--- src/rtl/tmds_pkg.sv ---
// Shared TMDS definitions: symbol/data widths, the four control tokens,
// the alignment state enum and a token-match helper.
package tmds_pkg;

    localparam int unsigned SYM_W  = 10;
    localparam int unsigned DATA_W = 8;

    localparam logic [SYM_W-1:0] TOKEN_CTRL00 = 10'b1101010100;
    localparam logic [SYM_W-1:0] TOKEN_CTRL01 = 10'b0010101011;
    localparam logic [SYM_W-1:0] TOKEN_CTRL10 = 10'b0101010100;
    localparam logic [SYM_W-1:0] TOKEN_CTRL11 = 10'b1010101011;

    typedef enum logic {
        HUNT,
        LOCKED
    } tmds_state_e;

    function automatic logic is_ctrl_token(input logic [SYM_W-1:0] sym);
        return (sym == TOKEN_CTRL00) || (sym == TOKEN_CTRL01) ||
               (sym == TOKEN_CTRL10) || (sym == TOKEN_CTRL11);
    endfunction

endpackage

--- src/rtl/tmds_symbol_decode.sv ---
// Combinational TMDS symbol decoder: control-token match or 10b->8b data
// recovery (undo optional inversion, then undo the XOR/XNOR chain).
module tmds_symbol_decode
    import tmds_pkg::*;
(
    input  logic [SYM_W-1:0]  sym,
    output logic              is_token,
    output logic [1:0]        ctrl,
    output logic [DATA_W-1:0] data
);

    logic [DATA_W-1:0] t;

    // Token lookup first; any non-token word is treated as a data symbol
    always_comb begin
        is_token = 1'b1;
        ctrl     = '0;
        data     = '0;
        t        = '0;
        case (sym)
            TOKEN_CTRL00: ctrl = 2'b00;
            TOKEN_CTRL01: ctrl = 2'b01;
            TOKEN_CTRL10: ctrl = 2'b10;
            TOKEN_CTRL11: ctrl = 2'b11;
            default: begin
                is_token = 1'b0;
                t        = sym[9] ? ~sym[7:0] : sym[7:0];
                data[0]  = t[0];
                for (int unsigned i = 1; i < DATA_W; i++) begin
                    data[i] = sym[8] ? (t[i] ^ t[i-1]) : ~(t[i] ^ t[i-1]);
                end
            end
        endcase
    end

endmodule

--- src/rtl/tmds_channel_decoder.sv ---
// One TMDS receive channel: self-aligning word window, two-stage decode
// pipeline and HUNT/LOCKED alignment tracker.
// Optional lock statistics (lossCount, hunting) under TMDS_LOCK_STATS_EN.
module tmds_channel_decoder
    import tmds_pkg::*;
#(
    parameter int unsigned LOCK_COUNT   = 8,
    parameter int unsigned HUNT_DWELL   = 1024,
    parameter int unsigned LOSS_TIMEOUT = 4096
) (
    input  logic              clock,
    input  logic              reset,
    input  logic [SYM_W-1:0]  symIn,
    input  logic              symValid,
    output logic [DATA_W-1:0] dataOut,
    output logic [1:0]        ctrlOut,
    output logic              deOut,
    output logic              validOut,
    output logic              locked,
    output logic [3:0]        offset
`ifdef TMDS_LOCK_STATS_EN
    ,
    output logic [7:0]        lossCount,
    output logic              hunting
`endif
);

    localparam int unsigned TOK_W   = $clog2(LOCK_COUNT + 1);
    localparam int unsigned DWELL_W = $clog2(HUNT_DWELL);
    localparam int unsigned GAP_W   = $clog2(LOSS_TIMEOUT);

    localparam logic [TOK_W-1:0]   TOK_LAST   = TOK_W'(LOCK_COUNT - 1);
    localparam logic [DWELL_W-1:0] DWELL_LAST = DWELL_W'(HUNT_DWELL - 1);
    localparam logic [GAP_W-1:0]   GAP_LAST   = GAP_W'(LOSS_TIMEOUT - 1);
    localparam logic [3:0]         OFFSET_MAX = 4'(SYM_W - 1);

    // Alignment window and pipeline
    logic [SYM_W-1:0]  sym_prev_q, sym_prev_d;
    logic [SYM_W-1:0]  stage1_sym_q, stage1_sym_d;
    logic              stage1_vld_q, stage1_vld_d;
    logic [DATA_W-1:0] data_q, data_d;
    logic [1:0]        ctrl_q, ctrl_d;
    logic              de_q, de_d;
    logic              vld_q, vld_d;

    // Alignment tracker
    tmds_state_e       state_q, state_d;
    logic [3:0]        offset_q, offset_d;
    logic [TOK_W-1:0]  tok_run_q, tok_run_d;
    logic [DWELL_W-1:0] dwell_q, dwell_d;
    logic [GAP_W-1:0]  gap_q, gap_d;

    logic [SYM_W-1:0]  aligned;
    logic              aligned_is_tok;
    logic [3:0]        offset_inc;

    logic              dec_tok;
    logic [1:0]        dec_ctrl;
    logic [DATA_W-1:0] dec_data;

    tmds_symbol_decode u_decode (
        .sym      (stage1_sym_q),
        .is_token (dec_tok),
        .ctrl     (dec_ctrl),
        .data     (dec_data)
    );

    // Select the 10-bit symbol at the current offset from {current, previous}
    always_comb begin
        aligned        = SYM_W'({symIn, sym_prev_q} >> offset_q);
        aligned_is_tok = is_ctrl_token(aligned);
        offset_inc     = (offset_q == OFFSET_MAX) ? '0 : offset_q + 4'd1;
    end

    // Window capture, stage 1 (aligned word) and stage 2 (decoded fields)
    always_comb begin
        sym_prev_d   = sym_prev_q;
        stage1_sym_d = stage1_sym_q;
        if (symValid) begin
            sym_prev_d   = symIn;
            stage1_sym_d = aligned;
        end
        stage1_vld_d = symValid;
        vld_d        = stage1_vld_q;
        data_d       = data_q;
        ctrl_d       = ctrl_q;
        de_d         = de_q;
        if (stage1_vld_q) begin
            de_d   = ~dec_tok;
            data_d = dec_data;
            if (dec_tok) begin
                ctrl_d = dec_ctrl;
            end
        end
    end

    // Next-state logic: token-run lock search in HUNT, token-gap watchdog in LOCKED
    always_comb begin
        state_d   = state_q;
        offset_d  = offset_q;
        tok_run_d = tok_run_q;
        dwell_d   = dwell_q;
        gap_d     = gap_q;
        if (symValid) begin
            case (state_q)
                HUNT: begin
                    // Lock takes priority over a coincident dwell expiry
                    if (aligned_is_tok && (tok_run_q == TOK_LAST)) begin
                        state_d   = LOCKED;
                        tok_run_d = '0;
                        dwell_d   = '0;
                        gap_d     = '0;
                    end else if (dwell_q == DWELL_LAST) begin
                        offset_d  = offset_inc;
                        dwell_d   = '0;
                        tok_run_d = '0;
                    end else begin
                        dwell_d   = dwell_q + 1'b1;
                        tok_run_d = aligned_is_tok ? tok_run_q + 1'b1 : '0;
                    end
                end
                LOCKED: begin
                    if (aligned_is_tok) begin
                        gap_d = '0;
                    end else if (gap_q == GAP_LAST) begin
                        state_d   = HUNT;
                        offset_d  = offset_inc;
                        gap_d     = '0;
                        tok_run_d = '0;
                        dwell_d   = '0;
                    end else begin
                        gap_d = gap_q + 1'b1;
                    end
                end
                default: state_d = HUNT;
            endcase
        end
    end

    // State register and pipeline flops; reset flushes everything
    always_ff @(posedge clock) begin
        if (reset) begin
            sym_prev_q   <= '0;
            stage1_sym_q <= '0;
            stage1_vld_q <= 1'b0;
            data_q       <= '0;
            ctrl_q       <= '0;
            de_q         <= 1'b0;
            vld_q        <= 1'b0;
            state_q      <= HUNT;
            offset_q     <= '0;
            tok_run_q    <= '0;
            dwell_q      <= '0;
            gap_q        <= '0;
        end else begin
            sym_prev_q   <= sym_prev_d;
            stage1_sym_q <= stage1_sym_d;
            stage1_vld_q <= stage1_vld_d;
            data_q       <= data_d;
            ctrl_q       <= ctrl_d;
            de_q         <= de_d;
            vld_q        <= vld_d;
            state_q      <= state_d;
            offset_q     <= offset_d;
            tok_run_q    <= tok_run_d;
            dwell_q      <= dwell_d;
            gap_q        <= gap_d;
        end
    end

    // Output drive from registered state
    always_comb begin
        dataOut  = data_q;
        ctrlOut  = ctrl_q;
        deOut    = de_q;
        validOut = vld_q;
        locked   = (state_q == LOCKED);
        offset   = offset_q;
    end

`ifdef TMDS_LOCK_STATS_EN
    logic       lose_lock;
    logic [7:0] loss_count_q, loss_count_d;

    // Saturating count of LOCKED->HUNT transitions
    always_comb begin
        lose_lock    = symValid && (state_q == LOCKED) && !aligned_is_tok &&
                       (gap_q == GAP_LAST);
        loss_count_d = loss_count_q;
        if (lose_lock && (loss_count_q != '1)) begin
            loss_count_d = loss_count_q + 8'd1;
        end
    end

    // Statistics register
    always_ff @(posedge clock) begin
        if (reset) begin
            loss_count_q <= '0;
        end else begin
            loss_count_q <= loss_count_d;
        end
    end

    // Statistics outputs
    always_comb begin
        lossCount = loss_count_q;
        hunting   = (state_q == HUNT);
    end
`else
    // Statistics disabled: no extra ports or counters
`endif

endmodule
--- config.mk ---
export PLATFORM = ihp-sg13g2
export DESIGN_NAME = tmds_channel_decoder
export DESIGN_NICKNAME = d
export VERILOG_FILES = /design/src/rtl/tmds_pkg.sv /design/src/rtl/tmds_symbol_decode.sv /design/src/rtl/tmds_channel_decoder.sv
export SDC_FILE = /design/constraint.sdc
export NUM_CORES = 1
export LEC_CHECK = 0
export BUFFER_PORTS_ARGS = -buffer_cell sg13g2_buf_2
export CORE_MARGIN = 24
export CORE_UTILIZATION = 30
export DETAILED_ROUTE_END_ITERATION = 10
export GPL_TIMING_DRIVEN = 1
export PLACE_DENSITY_LB_ADDON = 0.15
export SLEW_MARGIN = 15
export SYNTH_ARGS = -nofsm -noshare
export SYNTH_HDL_FRONTEND = slang
export SYNTH_SLANG_ARGS = --single-unit
--- constraint.sdc ---
create_clock -name clock -period 2.09 [get_ports clock]
set_input_delay 0.209 -clock clock [delete_from_list [all_inputs] [get_ports clock]]
set_output_delay 0.209 -clock clock [all_outputs]
set_load 0.02 [all_outputs]
==> run metrics, run 1 <==
wire length on Metal4 316 µm; HPWL after DPL 11900 µm; library cell with the largest summed area after synthesis sg13g2_dfrbpq_1; total leakage power 1060 nW; Vias 3844; number of max-fanout violations in the final report 1; drt initial violations 170; Vias per Instance 6.28; Crit Path Max Fanout 8; Detailed Routing Iterations Pass 1 4; maximum clock frequency 509 MHz; clock-pin transition on the worst setup and hold timing paths 0.03 ns; global-route wire length before repair 25000 µm; final RePlAce weighted congestion 0.487; syn_area_per_cell 16.6 µm²; Pwr Total 3.50 mW; worst reg2reg startpoint offset[1]; # H-tree levels 4; Tapcells 0; result of the run complete, but fails checks; filler-free cell count of the finished design 612; relative slew slack 0.849; Total Neg Setup Slack 0 ns; max-capacitance violation count 0; Yosys warnings 1; maximum clock insertion buffer count 2; worst hold path type input port to flop; Metal2 wire length 7960 µm; share of total power consumed by net switching 0.166; clock root cell sg13g2_buf_8; minimum setup slack among reg-to-reg paths 0.12 ns; CTS hold repair buffers 0; total clock buffers created by CTS 17; min Tclk post-route 1.97 ns; # setup viols final 0; relative contribution of sequential cells to total power 0.491; ratio of cells with drive above 1 in the final layout 0.129; start point of the worst min-delay path reset; Core Box Area 0.0260 mm²; depth of the worst register-to-register path 11; I/O pin count 30; antenna-violating nets left 0; ranking of synthesized cells by area sg13g2_dfrbpq_1, sg13g2_mux4_1, sg13g2_nand2_1; final routed wire length divided by cell count 25.5 µm; area share of the leading cell type in the synthesized netlist 0.389; vias in the first global route 3990; Slew @ Worst Pin 0.379 ns; net count of the finished layout 627; Worst Path Required 2.27 ns; DIE WIDTH 212 µm; ant diodes 0; largest net degree at the start of global routing 17; cell area power density 363 mW/mm²; destination of the worst register-to-register timing path offset[0]; fin crit share 0.940; fraction of the yosys area taken by sequential cells 0.389; number of hold violations in the final report 0; number of cells on the worst hold path 2; post-synthesis cell area 0.00806 mm²; Setup crit start kind flop; kind of critical path flop to flop; TritonCTS clock tree built; number of slew-limit violations in the final report 0; die footprint 0.0449 mm²; port buffer count 29; Worst Clk Skew 0.0132 ns; Overall Global Routing Usage 0.0483; placed cell count 591; total net switching power 0.580 mW; effective utilization at floorplan 0.310; global route overflow 0; site row count 42; CP endpoint kind flop; top flip-flop cell by instance count after synthesis sg13g2_dfrbpq_1; TritonCTS sink count 64; floorplan die height 212 µm; count of state elements after synthesis 64; number of remaining DRC errors 0; share of total power in combinational logic 0.054; violations in the final reports max-fanout violations; sink of the worst hold path tok_run_q[2]; WL Metal3 7330 µm; number of cells produced by synthesis 485; library cells used by synthesis 36; Total Wirelength 15600 µm; data arrival time at the worst-slack endpoint 2.14 ns; clock share of power 0.455; number of antenna violations at the first check in global routing 0; Internal 2.92 mW; Clk Latency, worst-skew pair 0.31 ns; IR drop worst, VDD 0.00467 V; synth-to-layout area growth 19.8%
## synthesized netlist by cell type, types with 13 or more instances
| library cell | number |
|---|---|
| sg13g2_nand2_1 | 57 |
| sg13g2_nand3_1 | 19 |
| sg13g2_a22oi_1 | 17 |
| sg13g2_mux4_1 | 24 |
| sg13g2_nand2b_1 | 15 |
| sg13g2_a221oi_1 | 15 |
| sg13g2_or4_1 | 14 |
| sg13g2_dfrbpq_1 | 64 |
| sg13g2_inv_1 | 13 |
| sg13g2_o21ai_1 | 25 |
| sg13g2_nor2_1 | 33 |
| sg13g2_mux2_1 | 15 |
| sg13g2_a21oi_1 | 38 |
| sg13g2_buf_1 | 31 |
## final cells by class
type	count	area (µm²)
tie	64	464
fill	1671	16300
sequential	64	3140
clock buffer	17	749
multi-input combinational	358	4380
inverter	14	78.0
timing repair buffer	95	851
## cell usage in the layout (no fill, tap or decap), types with 6 or more instances in the layout
cell,Yosys,routed
sg13g2_a21oi_1,38,38
sg13g2_dfrbpq_1,64,63
sg13g2_nor2_1,33,33
sg13g2_nand2_1,57,56
sg13g2_mux2_1,15,15
sg13g2_nand2b_1,15,15
sg13g2_xnor2_1,7,7
sg13g2_nand3_1,19,19
sg13g2_or4_1,14,14
sg13g2_o21ai_1,25,25
sg13g2_nand4_1,7,7
sg13g2_xor2_1,7,7
sg13g2_mux4_1,24,24
sg13g2_inv_1,13,13
sg13g2_buf_16,1,16
sg13g2_nor3_1,9,8
sg13g2_a21o_1,10,10
sg13g2_a22oi_1,17,17
sg13g2_a221oi_1,15,15
sg13g2_tiehi,1,64
sg13g2_buf_1,31,47
sg13g2_nor2b_1,10,9
sg13g2_buf_2,6,41
sg13g2_and2_1,6,6
## power groups by stage
stage | registers [mW] | clock network, mW | logic, mW
6_report | 1.72 | 1.59 | 0.188
5_1_grt | 1.73 | 1.69 | 0.212
4_1_cts | 1.72 | 1.63 | 0.186
2_1_floorplan | 1.73 | 0 | 0.130
3_3_place_gp | 1.74 | 0 | 0.185
3_5_place_dp | 1.74 | 0 | 0.186
## registers in the layout, indices dropped and copies added, names as in the netlist
name and flops:
ctrlOut 2, dataOut 8, deOut 1, dwell_q 10
gap_q 12, locked 1, offset 4, stage1_sym_q 10
stage1_vld_q 1, sym_prev_q 10, tok_run_q 4, validOut 1
## per-stage QoR
stage,utilization,instance area [µm²],hold slack (ns),worst slack (ns)
5_1_grt,0.372,9660,0.0804,-0.0105
2_1_floorplan,-,8520,0.258,0.173
4_1_cts,0.368,9570,0.0894,0.0110
6_report,0.372,9660,0.0921,0.125
3_5_place_dp,0.339,8820,0.275,0.0163
3_3_place_gp,0.339,8820,0.276,0.0740
## metal layers
layer,track usage,up-vias,part of all wire
Metal5,0,-,0.00032
Metal3,0.0845,67,0.47
Metal4,0,2,0.020
Metal2,0.111,1748,0.51
Metal1,-,2027,-
## critical path, stage by stage (launching register included)
cell             delay [ns]
sg13g2_dfrbpq_1        0.21
sg13g2_buf_4           0.14
sg13g2_buf_1           0.12
sg13g2_mux4_1          0.15
sg13g2_mux2_1          0.12
sg13g2_mux2_1          0.15
sg13g2_nor4_2          0.19
sg13g2_buf_1           0.12
sg13g2_and4_1          0.22
sg13g2_nor3_2          0.08
sg13g2_o21ai_1         0.15
sg13g2_mux2_1          0.19
## worst max path at each step
stage	startpoint	slack [ns]	endpoint
after floorplan	offset[0]	0.17	offset[2]
after global placement	offset[0]	0.07	gap_q[5]
after detailed placement	offset[0]	0.02	gap_q[3]
after CTS	offset[0]	0.01	gap_q[6]
after global routing	offset[1]	-0.01	dwell_q[0]
final	offset[1]	0.12	offset[0]
## repair_timing
item / CTS / global route
resized for setup: 0 / 13
setup buffers: 0 / 5
setup endpoints to repair: 0 / 30
## logic make-up (layout without fill, tap and decap cells)
group | after synthesis | in the layout | synth area share
AO/OA/AOI/OAI | 105 | 105 | 0.137
flip-flops | 64 | 64 | 0.389
other | 1 | 64 | 0.000900
buffers and inverters | 62 | 126 | 0.0714
AND/OR/NAND/NOR | 200 | 200 | 0.230
multiplexers | 39 | 39 | 0.147
XOR/XNOR | 14 | 14 | 0.0252
Power figures use the tool's default switching activity.
==> run 2: changes to the inputs <==
- MAX_ROUTING_LAYER: default -> Metal4
==> run metrics, run 2 (same netlist as run 1, synthesis figures left out) <==
result of the run complete, but fails checks; violations in the final reports max-fanout violations; worst hold slack 0.0832 ns; antenna-violating nets left 0; area of all placed cells without fillers 0.00967 mm²; number of max-fanout violations in the final report 1; worst hold path type input port to flop; minimum setup slack among reg-to-reg paths 0.12 ns; most flop-heavy register gap_q; data arrival time at the worst-slack endpoint 2.15 ns; Tapcells 0; sum of buffers and inverters on the critical path 5; min Tclk post-route 1.97 ns; Total Wirelength 15600 µm; HPWL after DPL 11900 µm; Setup crit start kind flop; final routed wire length divided by cell count 25.5 µm; Core Box Area 0.0260 mm²; fin crit share 0.943; die footprint 0.0449 mm²; CTS hold repair buffers 0; RSZ-0062 raised after global routing true; kind of critical path flop to flop; Overall Global Routing Usage 0.0668; max-capacitance violation count 0; IR drop worst, VDD 0.00473 V; DIE WIDTH 212 µm; floorplan die height 212 µm; net count of the finished layout 629; effective utilization at floorplan 0.310; ant diodes 0; biggest cell delay along the critical path 0.21 ns; most common cell after layout, fill and taps aside sg13g2_tiehi; depth of the worst register-to-register path 13; number of flip-flops in the largest register 12; relative slew slack 0.851; clock root cell sg13g2_buf_8; TritonCTS sink count 64; Slew @ Worst Pin 0.374 ns; # H-tree levels 4; TritonCTS clock tree built; maximum clock insertion buffer count 2; sink of the worst hold path tok_run_q[2]; CP endpoint kind flop; site row count 42; Vias 3812; number of slew-limit violations in the final report 0; pre-CTS setup slack 0.0163 ns; # setup viols final 0; number of remaining DRC errors 0; Vias per Instance 6.21; I/O pin count 30; area occupied by registers 0.00314 mm²; final RePlAce weighted congestion 0.600; destination of the worst register-to-register timing path gap_q[6]; vias in the first global route 4022; number of antenna violations at the first check in global routing 0; cell with the largest stage delay on the worst path sg13g2_dfrbpq_1; commonest cells after routing, fill and taps aside sg13g2_tiehi, sg13g2_dfrbpq_1, sg13g2_nand2_1, sg13g2_buf_1, sg13g2_buf_2; Crit path top cell by count sg13g2_buf_2; Detailed Routing Iterations Pass 1 4; Pwr Total 3.51 mW; cells along the critical path buf_4 > buf_1 > mux4_1 > a221oi_1 > or3_2 > nand4_1 > buf_2 > nor3_2 > buf_2 > nor3_2 > buf_2 > a221oi_1 > o21ai_1; Placement Cell Area 0.00882 mm²; total leakage power 1060 nW; Crit Path Max Fanout 8; Clk Latency, worst-skew pair 0.30 ns; largest delay contributor family on the critical path buffers and inverters; worst reg2reg startpoint offset[1]; global-route wire length before repair 25100 µm; Filler cells 1670; number of cells on the worst hold path 2; fin worst setup slack 0.119 ns; synth-to-layout area growth 20.0%; area of the multi-input gates 0.00438 mm²; port buffer count 29; Worst Clk Skew 0.00569 ns; drt initial violations 181; number of hold violations in the final report 0; Total Neg Setup Slack 0 ns; ratio of cells with drive above 1 in the final layout 0.127; cell area power density 363 mW/mm²; global route overflow 0; maximum clock frequency 507 MHz; total clock buffers created by CTS 17; start point of the worst min-delay path reset; clock-pin transition on the worst setup and hold timing paths 0.03 ns; Worst Path Required 2.27 ns; largest net degree at the start of global routing 17
==> run 2: cell count changes in the layout (fill, tap and decap cells not counted) <==
cell / delta
sg13g2_nand2_2: -1
sg13g2_nand2_1: +1
sg13g2_buf_1: +2
==> run 2: worst max-delay path by stage <==
| stage | to | depth (start not counted) | start |
|---|---|---|---|
| global placement | gap_q[5] | 11 | offset[0] |
| CTS | gap_q[6] | 11 | offset[0] |
| finish | gap_q[6] | 13 | offset[1] |
| global route | gap_q[6] | 13 | offset[1] |
| floorplan | offset[2] | 10 | offset[0] |
| detailed placement | gap_q[3] | 11 | offset[0] |
==> run 2: area by class of cell <==
| type | instances | share of cell area |
|---|---|---|
| Tie cell | 64 | 0.0480 |
| Multi-Input combinational cell | 358 | 0.453 |
| Inverter | 14 | 0.00807 |
| Clock buffer | 17 | 0.0775 |
| Timing Repair Buffer | 97 | 0.0895 |
| Sequential cell | 64 | 0.324 |
==> run 2: metal layers <==
metal	vias to the layer above	track usage	routed length (µm)
Metal1	2031	-	-
Metal2	1735	0.111	7890
Metal3	46	0.0845	7430
Metal4	0	0	330
Metal5	-	-	0
==> run 2: metrics by stage <==
step,cells,util
floorplan,548,-
global placement,591,0.339
detailed placement,591,0.339
CTS,608,0.368
global route,614,0.372
finish,614,0.372
==> run 2: repair_timing <==
item	CTS	global route
setup endpoints to repair	0	30
endpoints found under the hold margin	0	0
setup buffers	0	7
gates resized for setup	0	12
==> run 2: where the power goes <==
part	switching, mW	internal [mW]	total (mW)
Clock	0.451	1.14	1.60
Sequential	0.0227	1.70	1.72
Combinational	0.110	0.0781	0.188
==> run 3: changes to the inputs <==
- clock period: 2.09 -> 2.55 ns (I/O delays scaled with it)
==> run metrics, run 3 (same netlist as run 1, synthesis figures left out) <==
Crit Path Max Fanout 8; I/O pin count 30; TritonCTS sink count 64; number of hold violations in the final report 0; CTS hold repair buffers 0; Slew @ Worst Pin 0.326 ns; Detailed Routing Iterations Pass 1 4; number of flip-flops in the largest register 12; maximum clock insertion buffer count 2; min Tclk post-route 2.32 ns; largest net degree at the start of global routing 17; port buffer count 29; final standard cell utilization of the core 0.361; floorplan die height 212 µm; site row count 42; fin crit share 0.910; Filler cells 1675; final routed wire length divided by cell count 26.1 µm; Worst Path Required 2.74 ns; RSZ-0062 raised after global routing false; most common cell after layout, fill and taps aside sg13g2_tiehi; number of setup buffers added after CTS 0; ratio of cells with drive above 1 in the final layout 0.0981; Pwr Total 2.86 mW; area of the multi-input gates 0.00434 mm²; Tapcells 0; final RePlAce weighted congestion 0.597; number of antenna violations at the first check in global routing 0; Setup crit start kind flop; TritonCTS clock tree built; number of slew-limit violations in the final report 0; Total Neg Setup Slack 0 ns; number of remaining DRC errors 0; global route overflow 0; antenna-violating nets left 0; drt initial violations 125; global-route track usage on Metal4 0.000390; net count of the finished layout 606; effective utilization at floorplan 0.310; Vias per Instance 6.42; IR drop worst, VDD 0.00408 V; vias in the first global route 3979; number of max-fanout violations in the final report 1; ant diodes 0; clock root cell sg13g2_buf_8; biggest cell delay along the critical path 0.29 ns; Clk Latency, worst-skew pair 0.31 ns; CP endpoint kind flop; most flop-heavy register gap_q; area occupied by registers 0.00314 mm²; worst hold path type input port to flop; relative slew slack 0.870; global-route track usage on Metal3 0.0797; result of the run complete, but fails checks; total clock buffers created by CTS 17; Core Box Area 0.0260 mm²; cell area power density 305 mW/mm²; commonest cells after routing, fill and taps aside sg13g2_tiehi, sg13g2_dfrbpq_1, sg13g2_nand2_1, sg13g2_buf_1, sg13g2_a21oi_1; # H-tree levels 4; fin worst setup slack 0.229 ns; global-route layer with the greatest usage Metal2; synth-to-layout area growth 16.5%; data arrival time at the worst-slack endpoint 2.51 ns; pre-CTS setup slack 0.189 ns; Vias 3793; DIE WIDTH 212 µm; cell with the largest stage delay on the worst path sg13g2_nor4_1; Total Wirelength 15400 µm; die footprint 0.0449 mm²; max-capacitance violation count 0; Worst Clk Skew 0.0190 ns; cells along the critical path buf_4 > mux4_1 > mux2_1 > mux2_1 > nor4_1 > and3_1 > o21ai_1 > buf_1 > a221oi_1 > o21ai_1; violations in the final reports max-fanout violations; HPWL after DPL 11700 µm; total leakage power 1080 nW; kind of critical path flop to flop; # setup viols final 0; clock-pin transition on the worst setup and hold timing paths 0.03 ns; maximum clock frequency 431 MHz; global-route wire length before repair 24800 µm; Metal2 usage in global routing 0.116; quantity of gates resized following cts 0; Overall Global Routing Usage 0.0665
## run 3: cell count changes in the layout (fill, tap and decap cells not counted), moves of 2 or more
cell,change
sg13g2_buf_2,-10
sg13g2_buf_8,-3
sg13g2_buf_4,-2
sg13g2_nor4_2,-2
sg13g2_nor4_1,+2
sg13g2_buf_1,-8
## run 3: stage by stage
stage | cell area (µm²) | cells | hold slack (ns)
2_1_floorplan | 8520 | 548 | 0.258
3_3_place_gp | 8640 | 574 | 0.271
3_5_place_dp | 8640 | 574 | 0.277
4_1_cts | 9390 | 591 | 0.122
5_1_grt | 9390 | 591 | 0.152
6_report | 9390 | 591 | 0.138
## run 3: cell type report
type,instances,share of cell area
clock buffers,17,0.0798
tie cells,64,0.0495
multi-input cells,358,0.463
repair buffers,74,0.0657
flip-flops and latches,64,0.334
inverters,14,0.00831
## run 3: final timing paths
check               start             to  slack [ns]  cells past startpoint
min reg2reg  tok_run_q[3]   tok_run_q[3]        0.28                      2
max             offset[0]       gap_q[8]        0.23                     10
min                 reset  sym_prev_q[0]        0.14                      2
max reg2reg     offset[0]       gap_q[8]        0.23                     10
## run 3: where the power goes
group	total (mW)	internal (mW)	switching (mW)
logic	0.148	0.0599	0.0879
registers	1.41	1.39	0.0187
clock network	1.30	0.938	0.362
## run 3: routing by layer
layer | wire length, µm | share of wire
Metal5 | 0 | 0
Metal4 | 265 | 0.017
Metal3 | 7170 | 0.46
Metal2 | 8010 | 0.52
## run 3: worst max-delay path, delay by kind of cell (launching register included)
| family | cells | cell delay, ns |
|---|---|---|
| simple gates | 2 | 0.57 |
| mux | 3 | 0.52 |
| compound gates | 3 | 0.45 |
| buf+inv | 2 | 0.40 |
| flops | 1 | 0.28 |
